### src/rtl/hazard_scoreboard.sv
// D-stage hazard unit: tracks in-flight destinations and their remaining Tnew, raises the
// decode stall, picks the youngest ready forwarding source for rs/rt, and tracks mult/div occupancy.
module hazard_scoreboard #(
    parameter int REG_AW   = 5,
    parameter int TW       = 2,
    parameter int NSTAGE   = 3,
    parameter int MULT_LAT = 5,
    parameter int DIV_LAT  = 10,
    localparam int SW      = $clog2(NSTAGE + 1)
) (
    input  logic              clk,
    input  logic              reset,
    input  logic [REG_AW-1:0] d_rs,
    input  logic [REG_AW-1:0] d_rt,
    input  logic              d_read_rs,
    input  logic              d_read_rt,
    input  logic [TW-1:0]     d_tuse_rs,
    input  logic [TW-1:0]     d_tuse_rt,
    input  logic [REG_AW-1:0] d_a3,
    input  logic [TW-1:0]     d_tnew,
    input  logic              d_md_start,
    input  logic              d_md_div,
    input  logic              d_md_use,
    output logic              stall,
    output logic [SW-1:0]     fwd_rs_sel,
    output logic [SW-1:0]     fwd_rt_sel,
    output logic              md_busy
);

    localparam int MAXLAT = (DIV_LAT > MULT_LAT) ? DIV_LAT : MULT_LAT;
    localparam int CW     = $clog2(MAXLAT + 1);

    logic [REG_AW-1:0] a3_q   [NSTAGE];
    logic [TW-1:0]     tnew_q [NSTAGE];
    logic              md_start_e_q, md_start_e_d;
    logic              md_div_e_q;
    logic [CW-1:0]     md_cnt_q, md_cnt_d;

    logic              rs_hit, rt_hit;
    logic [TW-1:0]     rs_tnew, rt_tnew;
    logic [SW-1:0]     rs_sel, rt_sel;
    logic              stall_rs, stall_rt, busy_int, stall_int;

    function automatic logic [TW-1:0] sat_dec(input logic [TW-1:0] t);
        return (t == '0) ? '0 : t - TW'(1);
    endfunction

    // Scan oldest to youngest so the youngest matching entry overwrites any older one.
    always_comb begin
        rs_hit  = 1'b0;
        rt_hit  = 1'b0;
        rs_tnew = '0;
        rt_tnew = '0;
        rs_sel  = '0;
        rt_sel  = '0;
        for (int k = NSTAGE - 1; k >= 0; k--) begin
            if (d_rs != '0 && a3_q[k] == d_rs) begin
                rs_hit  = 1'b1;
                rs_tnew = tnew_q[k];
                rs_sel  = (tnew_q[k] == '0) ? SW'(k + 1) : '0;
            end
            if (d_rt != '0 && a3_q[k] == d_rt) begin
                rt_hit  = 1'b1;
                rt_tnew = tnew_q[k];
                rt_sel  = (tnew_q[k] == '0) ? SW'(k + 1) : '0;
            end
        end
    end

    // A Tuse of all ones marks an operand that is not consumed in this pipeline.
    assign stall_rs  = d_read_rs && rs_hit && (d_tuse_rs != '1) && (rs_tnew > d_tuse_rs);
    assign stall_rt  = d_read_rt && rt_hit && (d_tuse_rt != '1) && (rt_tnew > d_tuse_rt);
    assign busy_int  = md_start_e_q || (md_cnt_q != '0);
    assign stall_int = stall_rs || stall_rt || (d_md_use && busy_int);

    always_comb begin
        md_start_e_d = d_md_start && !stall_int;
        md_cnt_d     = md_cnt_q;
        if (md_start_e_q) begin
            md_cnt_d = md_div_e_q ? CW'(DIV_LAT) : CW'(MULT_LAT);
        end else if (md_cnt_q != '0) begin
            md_cnt_d = md_cnt_q - CW'(1);
        end
    end

    always_ff @(posedge clk) begin
        if (reset) begin
            for (int k = 0; k < NSTAGE; k++) begin
                a3_q[k]   <= '0;
                tnew_q[k] <= '0;
            end
            md_start_e_q <= 1'b0;
            md_cnt_q     <= '0;
        end else begin
            a3_q[0]   <= stall_int ? '0 : d_a3;
            tnew_q[0] <= stall_int ? '0 : sat_dec(d_tnew);
            for (int k = 1; k < NSTAGE; k++) begin
                a3_q[k]   <= a3_q[k-1];
                tnew_q[k] <= sat_dec(tnew_q[k-1]);
            end
            md_start_e_q <= md_start_e_d;
            md_cnt_q     <= md_cnt_d;
            md_div_e_q   <= d_md_div;
        end
    end

    assign stall      = !reset && stall_int;
    assign fwd_rs_sel = reset ? '0 : rs_sel;
    assign fwd_rt_sel = reset ? '0 : rt_sel;
    assign md_busy    = !reset && busy_int;

endmodule
### config.mk
export PLATFORM = asap7
export DESIGN_NAME = hazard_scoreboard
export DESIGN_NICKNAME = d
export VERILOG_FILES = /design/src/rtl/hazard_scoreboard.sv
export SDC_FILE = /design/constraint.sdc
export NUM_CORES = 1
export LEC_CHECK = 0
export ABC_AREA = 1
export BUFFER_PORTS_ARGS = -buffer_cell BUFx3_ASAP7_75t_R
export CORE_UTILIZATION = 40
export CORNER = TC
export CTS_CLUSTER_SIZE = 10
export DETAILED_ROUTE_END_ITERATION = 8
export PLACE_DENSITY_LB_ADDON = 0.3
export SLEW_MARGIN = 20
export SYNTH_ARGS = -nofsm -noshare
export SYNTH_HDL_FRONTEND = slang
export SYNTH_SLANG_ARGS = --single-unit
### constraint.sdc
# times in ps, capacitances in fF
create_clock -name clk -period 465 [get_ports clk]
set_input_delay 116.25 -clock clk [delete_from_list [all_inputs] [get_ports clk]]
set_output_delay 116.25 -clock clk [all_outputs]
set_load 5 [all_outputs]
== Word level (Yosys, flattened, before mapping) ==
Memory sizes are Yosys's and may differ from the RTL's.
Index checks and enable logic that the tools add are counted.

* Word-level logic and storage cells: 94
* Bits in writable memories: 21
* Bits of input ports: 28
* Flip-flop bits (word level): 6
* Output and inout bits: 6
* Memories: 2

* $add $sub $neg: 4
* Equality and inequality tests: 8
* Bitwise gates (word level): 6
* Mux-type cells: 40
* Magnitude comparators: 2
* Reductions and logical operators: 29

{| class="wikitable"
|+ Memory list
! memory !! depth !! width !! read ports !! clocked after memory_dff !! wr ports !! line !! text
|-
| a3_q || 3 || 5 || 3 || 0 || 3 || 33 || <nowiki>logic [REG_AW-1:0] a3_q [NSTAGE];</nowiki>
|-
| tnew_q || 3 || 2 || 3 || 0 || 3 || 34 || <nowiki>logic [TW-1:0] tnew_q [NSTAGE];</nowiki>
|}

{| class="wikitable"
|+ Operators with widths
! kind !! number
|-
| 2-bit two-way mux || 23
|-
| 5-bit equality test || 6
|-
| 5-bit two-way mux || 4
|-
| 1-bit logical AND || 16
|-
| 4-bit two-way mux || 3
|-
| 1-bit two-way mux || 10
|-
| 5-bit nonzero test || 2
|-
| 2-bit logical NOT || 4
|-
| 1-bit bitwise OR || 6
|-
| 2-bit by 1-bit subtractor with 2-bit output, second input constant || 3
|-
| 2-bit greater-than comparator || 2
|-
| 2-bit inequality test, second input constant || 2
|-
| 4-bit nonzero test || 1
|-
| 4-bit by 1-bit subtractor with 4-bit output, second input constant || 1
|-
| 1-bit logical OR || 3
|-
| 1-bit logical NOT || 2
|-
| 2-bit nonzero test || 1
|}

== Depth between registers and ports, before layout ==
Gate-level depths: netlist (run 1).

* Word-level depth: 12
* Mapped depth: 9
* Gate-level depth less buffers: 9

== Least setup slack after synthesis (run 1) ==
No wires, ideal clock.

* Kind: input -> output
* Start: input port d_rt[4]
* End: output port fwd_rt_sel[1]
* Required time: 348.8 ps
* Cell stages on the path: 7
* Path slack: 76.4 ps
* Data arrival time: 272.4 ps
* Buffers on the path: 0
* Cells stage by stage: XNOR2x2 -> NOR2x1 -> NAND2x1 -> NOR2x1 -> INVx1 -> OR3x1 -> AOI211x1

* Longest elaborated chain between the ends: 6
* Elaborated cells between the ends (all ways): 11
* Classes of those cells: eq/ne: 3; mux: 4; reduce/logical: 4

{| class="wikitable"
|+ RTL lines
! element !! line !! text
|-
| from (decl) || 14 || <nowiki>input logic [REG_AW-1:0] d_rt,</nowiki>
|-
| 5-bit equality test or 5-bit nonzero test (tied branches) || 62 || <nowiki>if (d_rt != '0 && a3_q[k] == d_rt) begin</nowiki>
|-
| 1-bit logical AND || 62 ||
|-
| 2-bit two-way mux (2 in a row) || 62 ||
|-
| 2-bit two-way mux (*) || 62 ||
|-
| 2-bit two-way mux (*) || 109 || <nowiki>assign fwd_rt_sel = reset ? '0 : rt_sel;</nowiki>
|-
| to (decl) || 26 || <nowiki>output logic [SW-1:0] fwd_rt_sel,</nowiki>
|}

Every way passes the cells marked *; elsewhere a longest branch is shown, timed or not.

== Worst setup path after layout (run 1) ==
* Start: input port d_rs[4]
* End: output port stall

* Longest elaborated chain between the ends: 11
* Elaborated cells between the ends (all ways): 20
* Classes of those cells: order compare: 1; eq/ne: 3; mux: 6; reduce/logical: 10

{| class="wikitable"
|+ RTL lines
! element !! line !! text
|-
| from (decl) || 13 || <nowiki>input logic [REG_AW-1:0] d_rs,</nowiki>
|-
| parallel branches: the longest is 7 deep, another holds 2-bit greater-than comparator || - ||
|-
| 1-bit logical AND (*) || 71 || <nowiki>assign stall_rs = d_read_rs && rs_hit && (d_tuse_rs != '1) && (rs_tnew > d_tuse_rs);</nowiki>
|-
| 1-bit logical OR (*) (2 in a row) || 74 || <nowiki>assign stall_int = stall_rs || stall_rt || (d_md_use && busy_int);</nowiki>
|-
| 1-bit logical AND (*) || 107 || <nowiki>assign stall = !reset && stall_int;</nowiki>
|-
| to (decl) || 24 || <nowiki>output logic stall,</nowiki>
|}

Mark *: on every way between the ends.

==> Implementation_results.wiki, run 1 <==
{| class="wikitable"
! Metric !! Value
|-
| Run status || finished clean
|-
| Hold Startpoint || tnew_q[0][0]
|-
| DRT Wirelength || a little over 400 um
|-
| Clock-pin slew on the worst setup and hold paths || 47 ps
|-
| Global routing usage summed across all routing layers || 0.05436
|-
| Layer carrying the most global-route usage || M2
|-
| Number of antenna cells inserted || 0
|-
| Crit Reg-Reg Startpoint || a3_q[0][9]
|-
| Most frequent cells after synthesis || NOR2x1, INVx1, DFFHQNx1, XOR2x2, NAND2x1
|-
| Final standard cell utilization of the core || 0.4934
|-
| Number of nets in the synthesized netlist || 230
|-
| Final count of hold timing violations || 0
|-
| Largest driver fanout on the critical path || 5
|-
| Element type at the critical path start || input port
|-
| # clock sinks || 27
|-
| Min-Delay Path Class || flop to flop
|-
| Endpoint of the most critical register-to-register path || md_start_e_q
|-
| Vias in the first global route || 1633
|-
| DP Cell Count || a little under 300
|-
| FF-to-FF path depth || 9
|-
| Detailed-route DRC error count || 0
|-
| Count of pins on the block boundary || 34
|-
| Required time at the endpoint of the critical path || 349 ps
|-
| Average footprint of a synthesized cell || about 0.13 um2
|-
| Total number of placement rows || 29
|-
| Synthesized flop and latch total || 27
|-
| Count of antenna-violating nets left after detailed routing || 0
|-
| Relative slew slack || 0.7950
|-
| Synth async-reset ratio || 0
|-
| M3 layer usage reported by global route || 0.1073
|-
| Total of warnings raised by yosys || 3
|-
| Vias per cell || roughly 5.5
|-
| Register area || 7.873 um2
|-
| Area of the die || 101.9 um2
|-
| Category of the most critical setup path || input port to output pin
|-
| Post-detailed-route wirelength per cell || roughly 1.4 um
|-
| Number of port buffers || 33
|-
| Pins over their slew limit || 0
|-
| Setup repair after global routing missed its margin || no
|-
| Tmin final || 430.9 ps
|-
| Actual slew at the worst max-slew pin || approximately 66 ps
|-
| Worst clock skew on the final layout || between 5 and 6 ps
|-
| Buffer levels on the longest clock path || 2
|-
| Static leakage power || between 20 and 25 nW
|-
| Count of cells resized by post-cts repair || 0
|-
| Distinct cells, synth || 25
|-
| Largest net degree at the start of global routing || 17
|-
| Final Instance Area || approximately 31 um2
|-
| Effective utilization at floorplan || 0.4163
|-
| Cell types occupying the most area after synthesis || DFFHQNx1, NOR2x1, XOR2x2, XNOR2x2, NAND2x1
|-
| Share of cells above drive strength 1 || 0.3671
|-
| DRC violation total after the first TritonRoute iteration || 30
|-
| Post-route total power || roughly 220 uW
|-
| Half-perimeter wire length of the detailed placement result || around 360 um
|-
| Area of the core || 63.00 um2
|-
| Die Y || between 10 and 15 um
|-
| M2 track demand over resource || 0.1172
|-
| Setup violation total in the final timing report || 0
|-
| Clock latency of the later-clocked register in the worst-skew pair || about 52 ps
|-
| Worst hold path depth || 1
|-
| Fin Setup TNS || 0 ps
|-
| Register-to-register setup slack || 188 ps
|-
| Number of filler instances in the final layout || 340
|-
| Number of setup buffers added after CTS || 0
|-
| Global-route track usage on M4 || 0.01865
|-
| Vias after detailed routing || about 1600
|-
| Global-route wire length before repair || 699 um
|-
| Final worst path period share || 0.9267
|-
| First-pass iteration count of the detailed router || 3
|-
| GR Overflow Total || 0
|-
| Fraction of post-synthesis cell area in the top cell type by area || 0.3002
|-
| Number of instances in the synthesized netlist || about 200
|-
| GPL Wtd Cong || 0.5331
|-
| Share of the yosys chip area belonging to registers || 0.3002
|-
| Cell area reported after detailed placement || between 30 and 40 um2
|-
| Most repeated cell in the gate-level netlist after synthesis || NOR2x1
|-
| Arrival time reported for the critical path endpoint || 315 ps
|-
| Sink of the worst hold path || tnew_q[0][2]
|-
| Worst supply voltage drop on vdd || between 2000 and 2500 uV
|-
| Level count of the clock H-tree || 1
|-
| CTS Buf Count || 3
|-
| CP endpoint kind || output pin
|-
| Post-synth top area cell || DFFHQNx1
|-
| Total power divided by cell area || around 7000 nW/um2
|-
| Post-Route Hold Slack || ~60 ps
|-
| Count of hold-fix buffers inserted at cts || 0
|-
| CTS tree || done
|-
| Netlist area before placement || 26.23 um2
|-
| Post-layout worst setup margin || 34.10 ps
|-
| Maximum frequency from static timing analysis || 2321 MHz
|-
| Area grow syn2layout || 18.51%
|-
| Most used DFF post-synth || DFFHQNx1
|-
| Die Wd || around 10 um
|-
| Multi-input gate area || about 17 um2
|-
| Clock root buffer || BUFx2
|-
| MaxCap Viol Count || 0
|-
| Place WS || approximately 33 ps
|-
| Final cell count without fillers || ~300
|-
| Final-stage net count || 266
|}
critical path, cell delays in order:
cell and delay [ps]:
BUFx3 21, XNOR2x2 32, NOR2x1 12, NAND2x1 17, NOR2x2 19, AOI21x1 17, NAND2x1 11, AOI21x1 25
AOI21x1 14, BUFx3 27
placed cells by master (no fill, tap or decap), drive strengths merged:
cell type / synthesis / routed
NOR2: 37 / 37
DFFHQN: 27 / 27
MAJ: 6 / 6
AND3: 10 / 10
XNOR2: 14 / 14
OA211: 1 / 1
BUF: 2 / 37
AO21: 2 / 2
XOR2: 19 / 19
INV: 30 / 30
AND2: 4 / 4
NAND2: 19 / 19
NAND3: 7 / 7
OR4: 1 / 1
OR3: 4 / 4
NOR3: 2 / 2
OAI21: 4 / 4
AOI21: 11 / 11
AOI211: 2 / 2
power breakdown:
| part | total [mW] | switching [mW] | internal (mW) |
|---|---|---|---|
| Clock | 0.0367 | 0.0210 | 0.0157 |
| Sequential | 0.0940 | 0.0101 | 0.0839 |
| Combinational | 0.0883 | 0.0431 | 0.0452 |
metal layers:
metal	share of wire	wire [um]	up-vias
M6	0	0	0
M2	0.39	162	832
M7	0	0	-
M4	0.068	28	24
M3	0.48	196	59
M1	-	-	696
M5	0.056	23	0
how the worst max path moves through the flow:
stage	from	endpoint	slack, ps	cells after the start
after global routing	a3_q[0][9]	stall	21	9
after floorplan	d_rt[4]	fwd_rt_sel[1]	76	7
after CTS	d_rs[4]	stall	33	10
after detailed placement	d_rs[4]	stall	33	10
after global placement	d_rs[4]	stall	34	10
final	d_rs[4]	stall	34	10
registers in the layout, indices dropped and copies added (netlist names):
| name | cells |
|---|---|
| md_cnt_q | 4 |
| tnew_q | 6 |
| md_start_e_q | 1 |
| md_div_e_q | 1 |
| a3_q | 15 |
final cells by class:
type / instances / area share
Tap cell: 58 / 0.05441
Inverter: 30 / 0.04362
Timing Repair Buffer: 33 / 0.09287
Sequential cell: 27 / 0.2533
Multi-Input combinational cell: 143 / 0.5422
Clock buffer: 4 / 0.01360
logic make-up (layout without fill, tap and decap cells):
| group | after synthesis | count (layout) | synth area share |
|---|---|---|---|
| buf+inv | 32 | 67 | 0.05725 |
| xor+xnor | 33 | 33 | 0.2018 |
| fa+ha+maj | 6 | 6 | 0.03002 |
| compound gates | 20 | 20 | 0.09116 |
| flops | 27 | 27 | 0.3002 |
| simple gates | 84 | 84 | 0.3196 |
Note: power is estimated with default switching activity, not from simulation.
==> inputs of run 2 (changes only) <==
- CAP_MARGIN: not set -> 15
- CTS_BUF_LIST: not set -> BUFx8_ASAP7_75t_R
==> run 2 against run 1 <==
  * Non-clock buffer count did not move
  * Total power up 3.8%
  * First-iteration DRC count down 20%
  * Hold slack better by 1.7 ps
  * Global-route usage hardly changed
  * Clock-buffer cell count shrank 1
  * Routed wire length rose by 0.24%
  * Clock skew down 2.3 ps
  * Maximum frequency about the same
==> Implementation_results.wiki, run 2 (synthesized netlist as in run 1, its figures left out) <==
{| class="wikitable"
! Metric !! Value
|-
| Run status || finished clean
|-
| Crit Reg-Reg Startpoint || a3_q[0][9]
|-
| Commonest non-fill, non-tap cells in the layout || NOR2x1, BUFx3, INVx1
|-
| Actual slew at the worst max-slew pin || 68.21 ps
|-
| Register with the most flip-flops || a3_q
|-
| Final count of hold timing violations || 0
|-
| Largest driver fanout on the critical path || 5
|-
| Worst clock skew on the final layout || 2.919 ps
|-
| Min-Delay Path Class || flop to flop
|-
| Share of cells above drive strength 1 || 0.3671
|-
| Registers with the most flip-flops || a3_q x15, tnew_q x6, md_cnt_q x4
|-
| Hold Startpoint || tnew_q[0][0]
|-
| Level count of the clock H-tree || 1
|-
| Tmin final || between 400 and 500 ps
|-
| CTS tree || done
|-
| Setup violation total in the final timing report || 0
|-
| Number of antenna cells inserted || 0
|-
| First-pass iteration count of the detailed router || 2
|-
| Number of flip-flops under the largest register name || 15
|-
| Total number of placement rows || 29
|-
| # clock sinks || 27
|-
| Global routing usage summed across all routing layers || 0.05443
|-
| CTS Buf Count || 3
|-
| Clock root buffer || BUFx8
|-
| MaxCap Viol Count || 0
|-
| Area grow syn2layout || 19.12%
|-
| Fin Setup TNS || 0 ps
|-
| Required time at the endpoint of the critical path || between 300 and 400 ps
|-
| GR Overflow Total || 0
|-
| Vias after detailed routing || 1625
|-
| Final-stage net count || 266
|-
| Count of hold-fix buffers inserted at cts || 0
|-
| Detailed-route DRC error count || 0
|-
| Place WS || approximately 33 ps
|-
| Maximum frequency from static timing analysis || roughly 2300 MHz
|-
| Relative slew slack || 0.7868
|-
| Number of port buffers || 33
|-
| Count of pins on the block boundary || 34
|-
| Post-layout worst setup margin || between 30 and 40 ps
|-
| Largest net degree at the start of global routing || 17
|-
| Number of setup buffers added after CTS || 0
|-
| Worst supply voltage drop on vdd || around 2400 uV
|-
| Category of the most critical setup path || input port to output pin
|-
| Critical path startpoint || d_rs[4]
|-
| Buffer levels on the longest clock path || 2
|-
| Post-detailed-route wirelength per cell || approximately 1.4 um
|-
| Final worst path period share || 0.9268
|-
| Static leakage power || 24.42 nW
|-
| DRC violation total after the first TritonRoute iteration || 24
|-
| Count of antenna-violating nets left after detailed routing || 0
|-
| Global-route wire length before repair || ~700 um
|-
| Clock latency of the later-clocked register in the worst-skew pair || 47 ps
|-
| GPL Wtd Cong || about 0.53
|-
| DRT Wirelength || a little over 400 um
|-
| Vias in the first global route || ~1600
|-
| Effective utilization at floorplan || 0.4163
|-
| Area of the die || slightly above 100 um2
|-
| Die Y || around 10 um
|-
| Vias per cell || 5.508
|-
| Arrival time reported for the critical path endpoint || 315 ps
|-
| Setup repair after global routing missed its margin || no
|-
| Half-perimeter wire length of the detailed placement result || about 360 um
|-
| Clock-pin slew on the worst setup and hold paths || roughly 19 ps
|-
| Element type at the critical path start || input port
|-
| Total power divided by cell area || 7278 nW/um2
|-
| CP endpoint kind || output pin
|-
| Die Wd || 10.10 um
|-
| Commonest non-fill, non-tap cell in the layout || NOR2x1
|-
| Area of the core || between 60 and 70 um2
|-
| Pins over their slew limit || 0
|-
| Count of cells resized by post-cts repair || 0
|}
[run 2: changes by cell type in the layout (fill, tap and decap cells not counted), sizes merged]
cell  before  now
BUF       37   36
INV       30   31
[run 2: worst max-delay path, cell delays in order]
cell     delay, ps
BUFx3           21
XNOR2x2         32
NOR2x1          12
NAND2x1         17
NOR2x2          19
AOI21x1         17
NAND2x1         11
AOI21x1         25
AOI21x1         14
BUFx3           27
[run 2: routing by layer]
layer,up-vias,track usage,wire [um]
M3,55,0.1073,198
M6,0,0,0
M5,0,0.02113,22
M2,849,0.1186,166
M1,696,-,-
M7,-,0,0
M4,25,0.01865,24
[run 2: area by class of cell]
class | instances | area [um2]
clock inverter | 1 | 0.05832
timing repair buffer | 33 | 2.887
tap | 58 | 1.691
inverter | 30 | 1.356
sequential | 27 | 7.873
fill | 339 | 31.76
multi-input combinational | 143 | 16.85
clock buffer | 3 | 0.5249
[run 2: path summary, 6_finish.rpt]
path                                endpoint  depth (start not counted)  slack (ps)
worst min register to register  tnew_q[0][2]                          1          62
worst max register to register  tnew_q[0][1]                          9         190
worst max-delay path                   stall                         10          34
worst min-delay path            tnew_q[0][2]                          1          62
[run 2: stage by stage]
| step | utilization | power, mW | cells | cell area (um2) | hold WS (ps) |
|---|---|---|---|---|---|
| 2_1_floorplan | - | 0.1687 | 202 | 26.23 | 58.66 |
| 3_3_place_gp | 0.4867 | 0.1858 | 291 | 30.66 | 59.67 |
| 3_5_place_dp | 0.4867 | 0.1864 | 291 | 30.66 | 61.05 |
| 4_1_cts | 0.4960 | 0.2289 | 295 | 31.24 | 61.15 |
| 5_1_grt | 0.4960 | 0.2349 | 295 | 31.24 | 62.96 |
| 6_report | 0.4960 | 0.2274 | 295 | 31.24 | 61.54 |
[run 2: report_power, final]
group          switching [mW]  internal [mW]  total [mW]
clock network          0.0217         0.0227      0.0444
registers              0.0102         0.0845      0.0947
logic                  0.0431         0.0452      0.0883
total                  0.0750          0.152       0.227
==> inputs of run 3 (changes only) <==
- REMOVE_ABC_BUFFERS: not set -> 1
==> run 3 against run 2 <==
  * Non-clock buffer count stayed put
  * Cell area unchanged
  * Critical path depth stayed put
==> Implementation_results.wiki, run 3 (synthesized netlist as in run 1, its figures left out) <==
{| class="wikitable"
! Metric !! Value
|-
| Run status || finished clean
|-
| Setup violation total in the final timing report || 0
|-
| Vias per cell || ~5.4
|-
| FF-to-FF path depth || 9
|-
| Fin Setup TNS || 0 ps
|-
| Level count of the clock H-tree || 1
|-
| MaxCap Viol Count || 0
|-
| Buffering stage count on the worst path with inverters included || 2
|-
| Final-stage net count || ~270
|-
| Worst supply voltage drop on vdd || around 1800 uV
|-
| Vias after detailed routing || 1607
|-
| Total number of placement rows || 29
|-
| Count of cells resized by post-cts repair || 0
|-
| First-pass iteration count of the detailed router || 3
|-
| Number of setup buffers added after CTS || 0
|-
| Cell area reported after detailed placement || roughly 31 um2
|-
| Arrival time reported for the critical path endpoint || between 300 and 400 ps
|-
| Buffer levels on the longest clock path || 2
|-
| Clock latency of the later-clocked register in the worst-skew pair || 47 ps
|-
| Share of cells above drive strength 1 || 0.3671
|-
| Worst setup path endpoint || stall
|-
| Pins over their slew limit || 0
|-
| Cell with the largest stage delay on the worst path || XNOR2x2
|-
| Final worst path period share || 0.9271
|-
| GPL Wtd Cong || around 0.56
|-
| Tmin final || 431.1 ps
|-
| Global routing usage summed across all routing layers || 0.05565
|-
| Actual slew at the worst max-slew pin || around 68 ps
|-
| Static leakage power || roughly 24 nW
|-
| Endpoint of the most critical register-to-register path || tnew_q[0][0]
|-
| Crit Reg-Reg Startpoint || a3_q[0][9]
|-
| Post-detailed-route wirelength per cell || roughly 1.4 um
|-
| Clock root buffer || BUFx8
|-
| Maximum frequency from static timing analysis || about 2300 MHz
|-
| Number of port buffers || 33
|-
| Global-route wire length before repair || roughly 720 um
|-
| Relative slew slack || 0.7885
|-
| Area of the die || ~100 um2
|-
| DRT Wirelength || 422 um
|-
| CP endpoint kind || output pin
|-
| Min-Delay Path Class || flop to flop
|-
| M4 wire len || roughly 18 um
|-
| GR Overflow Total || 0
|-
| CTS Buf Count || 3
|-
| Registers with the most flip-flops || a3_q x15, tnew_q x6, md_cnt_q x4
|-
| Largest driver fanout on the critical path || 5
|-
| Final count of hold timing violations || 0
|-
| Setup repair after global routing missed its margin || no
|-
| Category of the most critical setup path || input port to output pin
|-
| Largest net degree at the start of global routing || 17
|-
| Register-to-register setup slack || 188 ps
|-
| Cell class contributing the biggest share of worst-path delay || simple AND/OR/NAND/NOR gates
|-
| Required time at the endpoint of the critical path || 349 ps
|-
| Count of antenna-violating nets left after detailed routing || 0
|-
| Count of hold-fix buffers inserted at cts || 0
|-
| Area grow syn2layout || 19.12%
|-
| Half-perimeter wire length of the detailed placement result || 360.5 um
|-
| Vias in the first global route || about 1700
|-
| Number of antenna cells inserted || 0
|-
| Number of stages on the worst setup path || 10
|-
| DRC violation total after the first TritonRoute iteration || 13
|-
| Element type at the critical path start || input port
|-
| Count of pins on the block boundary || 34
|-
| Area of the core || between 60 and 70 um2
|-
| Final Instance Area || roughly 31 um2
|-
| Cell chain of the critical path || BUFx3 > XNOR2x2 > NOR2x1 > NAND2x1 > NOR2x2 > AOI21x1 > NAND2x1 > AOI21x1 > AOI21x1 > BUFx3
|-
| Post-Route Hold Slack || about 62 ps
|-
| CTS tree || done
|-
| Commonest non-fill, non-tap cell in the layout || NOR2x1
|-
| # clock sinks || 27
|-
| Post-route total power || 227.1 uW
|-
| Number of flip-flops under the largest register name || 15
|-
| Die Y || about 10 um
|-
| M3 WL || 210 um
|-
| Critical path startpoint || d_rs[4]
|-
| Effective utilization at floorplan || 0.4163
|-
| Slowest cell delay on critical path || around 31 ps
|-
| Clock-pin slew on the worst setup and hold paths || ~19 ps
|-
| Die Wd || 10.10 um
|-
| Detailed-route DRC error count || 0
|-
| Length of routed wiring on M2 || 168 um
|-
| Commonest non-fill, non-tap cells in the layout || NOR2x1, BUFx3, INVx1
|-
| Worst clock skew on the final layout || between 2 and 2.5 ps
|-
| Register with the most flip-flops || a3_q
|-
| Cell with the most instances on the worst path || AOI21x1
|-
| Total power divided by cell area || around 7300 nW/um2
|}
[run 3: cell counts in the layout (fill, tap and decap cells not counted)]
Identical to the previous run, type by type.
[run 3: where the power goes]
group	total (mW)	internal, mW	switching (mW)	leakage, nW
Clock	0.0447	0.0227	0.0220	0.767
Sequential	0.0947	0.0845	0.0102	6.02
Combinational	0.0877	0.0452	0.0425	17.6
[run 3: how the worst min path moves through the flow]
stage,start,endpoint,slack [ps],cells after the start
detailed placement,tnew_q[0][0],tnew_q[0][2],62,1
global route,tnew_q[0][0],tnew_q[0][2],64,1
floorplan,tnew_q[0][0],tnew_q[0][2],59,1
CTS,tnew_q[0][0],tnew_q[0][2],62,1
global placement,tnew_q[0][0],tnew_q[0][2],62,1
finish,tnew_q[0][0],tnew_q[0][2],62,1
[run 3: per-layer routing]
metal | vias up | part of all wire | GRT usage
M1 | 696 | - | -
M2 | 832 | 0.40 | 0.1135
M3 | 52 | 0.50 | 0.1163
M4 | 27 | 0.043 | 0.01541
M5 | 0 | 0.057 | 0.02536
M6 | 0 | 0 | 0
M7 | - | 0 | 0
[run 3: through the flow]
| step | util | setup slack (ps) | cells |
|---|---|---|---|
| 2_1_floorplan | - | 76.35 | 200 |
| 3_3_place_gp | 0.4867 | 34.71 | 291 |
| 3_5_place_dp | 0.4867 | 34.07 | 291 |
| 4_1_cts | 0.4960 | 33.70 | 295 |
| 5_1_grt | 0.4960 | 24.26 | 295 |
| 6_report | 0.4960 | 33.88 | 295 |
[run 3: layout make-up]
class	count	area (um2)
clock buffer	3	0.5249
clock inverter	1	0.05832
fill	334	31.76
inverter	30	1.356
multi-input combinational	143	16.85
sequential	27	7.873
tap	58	1.691
timing repair buffer	33	2.887
[run 3: worst reg2reg max path: stages (launching register included)]
cell	delay (ps)
DFFHQNx1	72
XNOR2x2	45
NOR2x1	13
NAND2x1	10
NOR2x1	20
INVx1	17
OAI21x1	16
OAI21x1	20
NAND3x2	41
NOR2x1	18
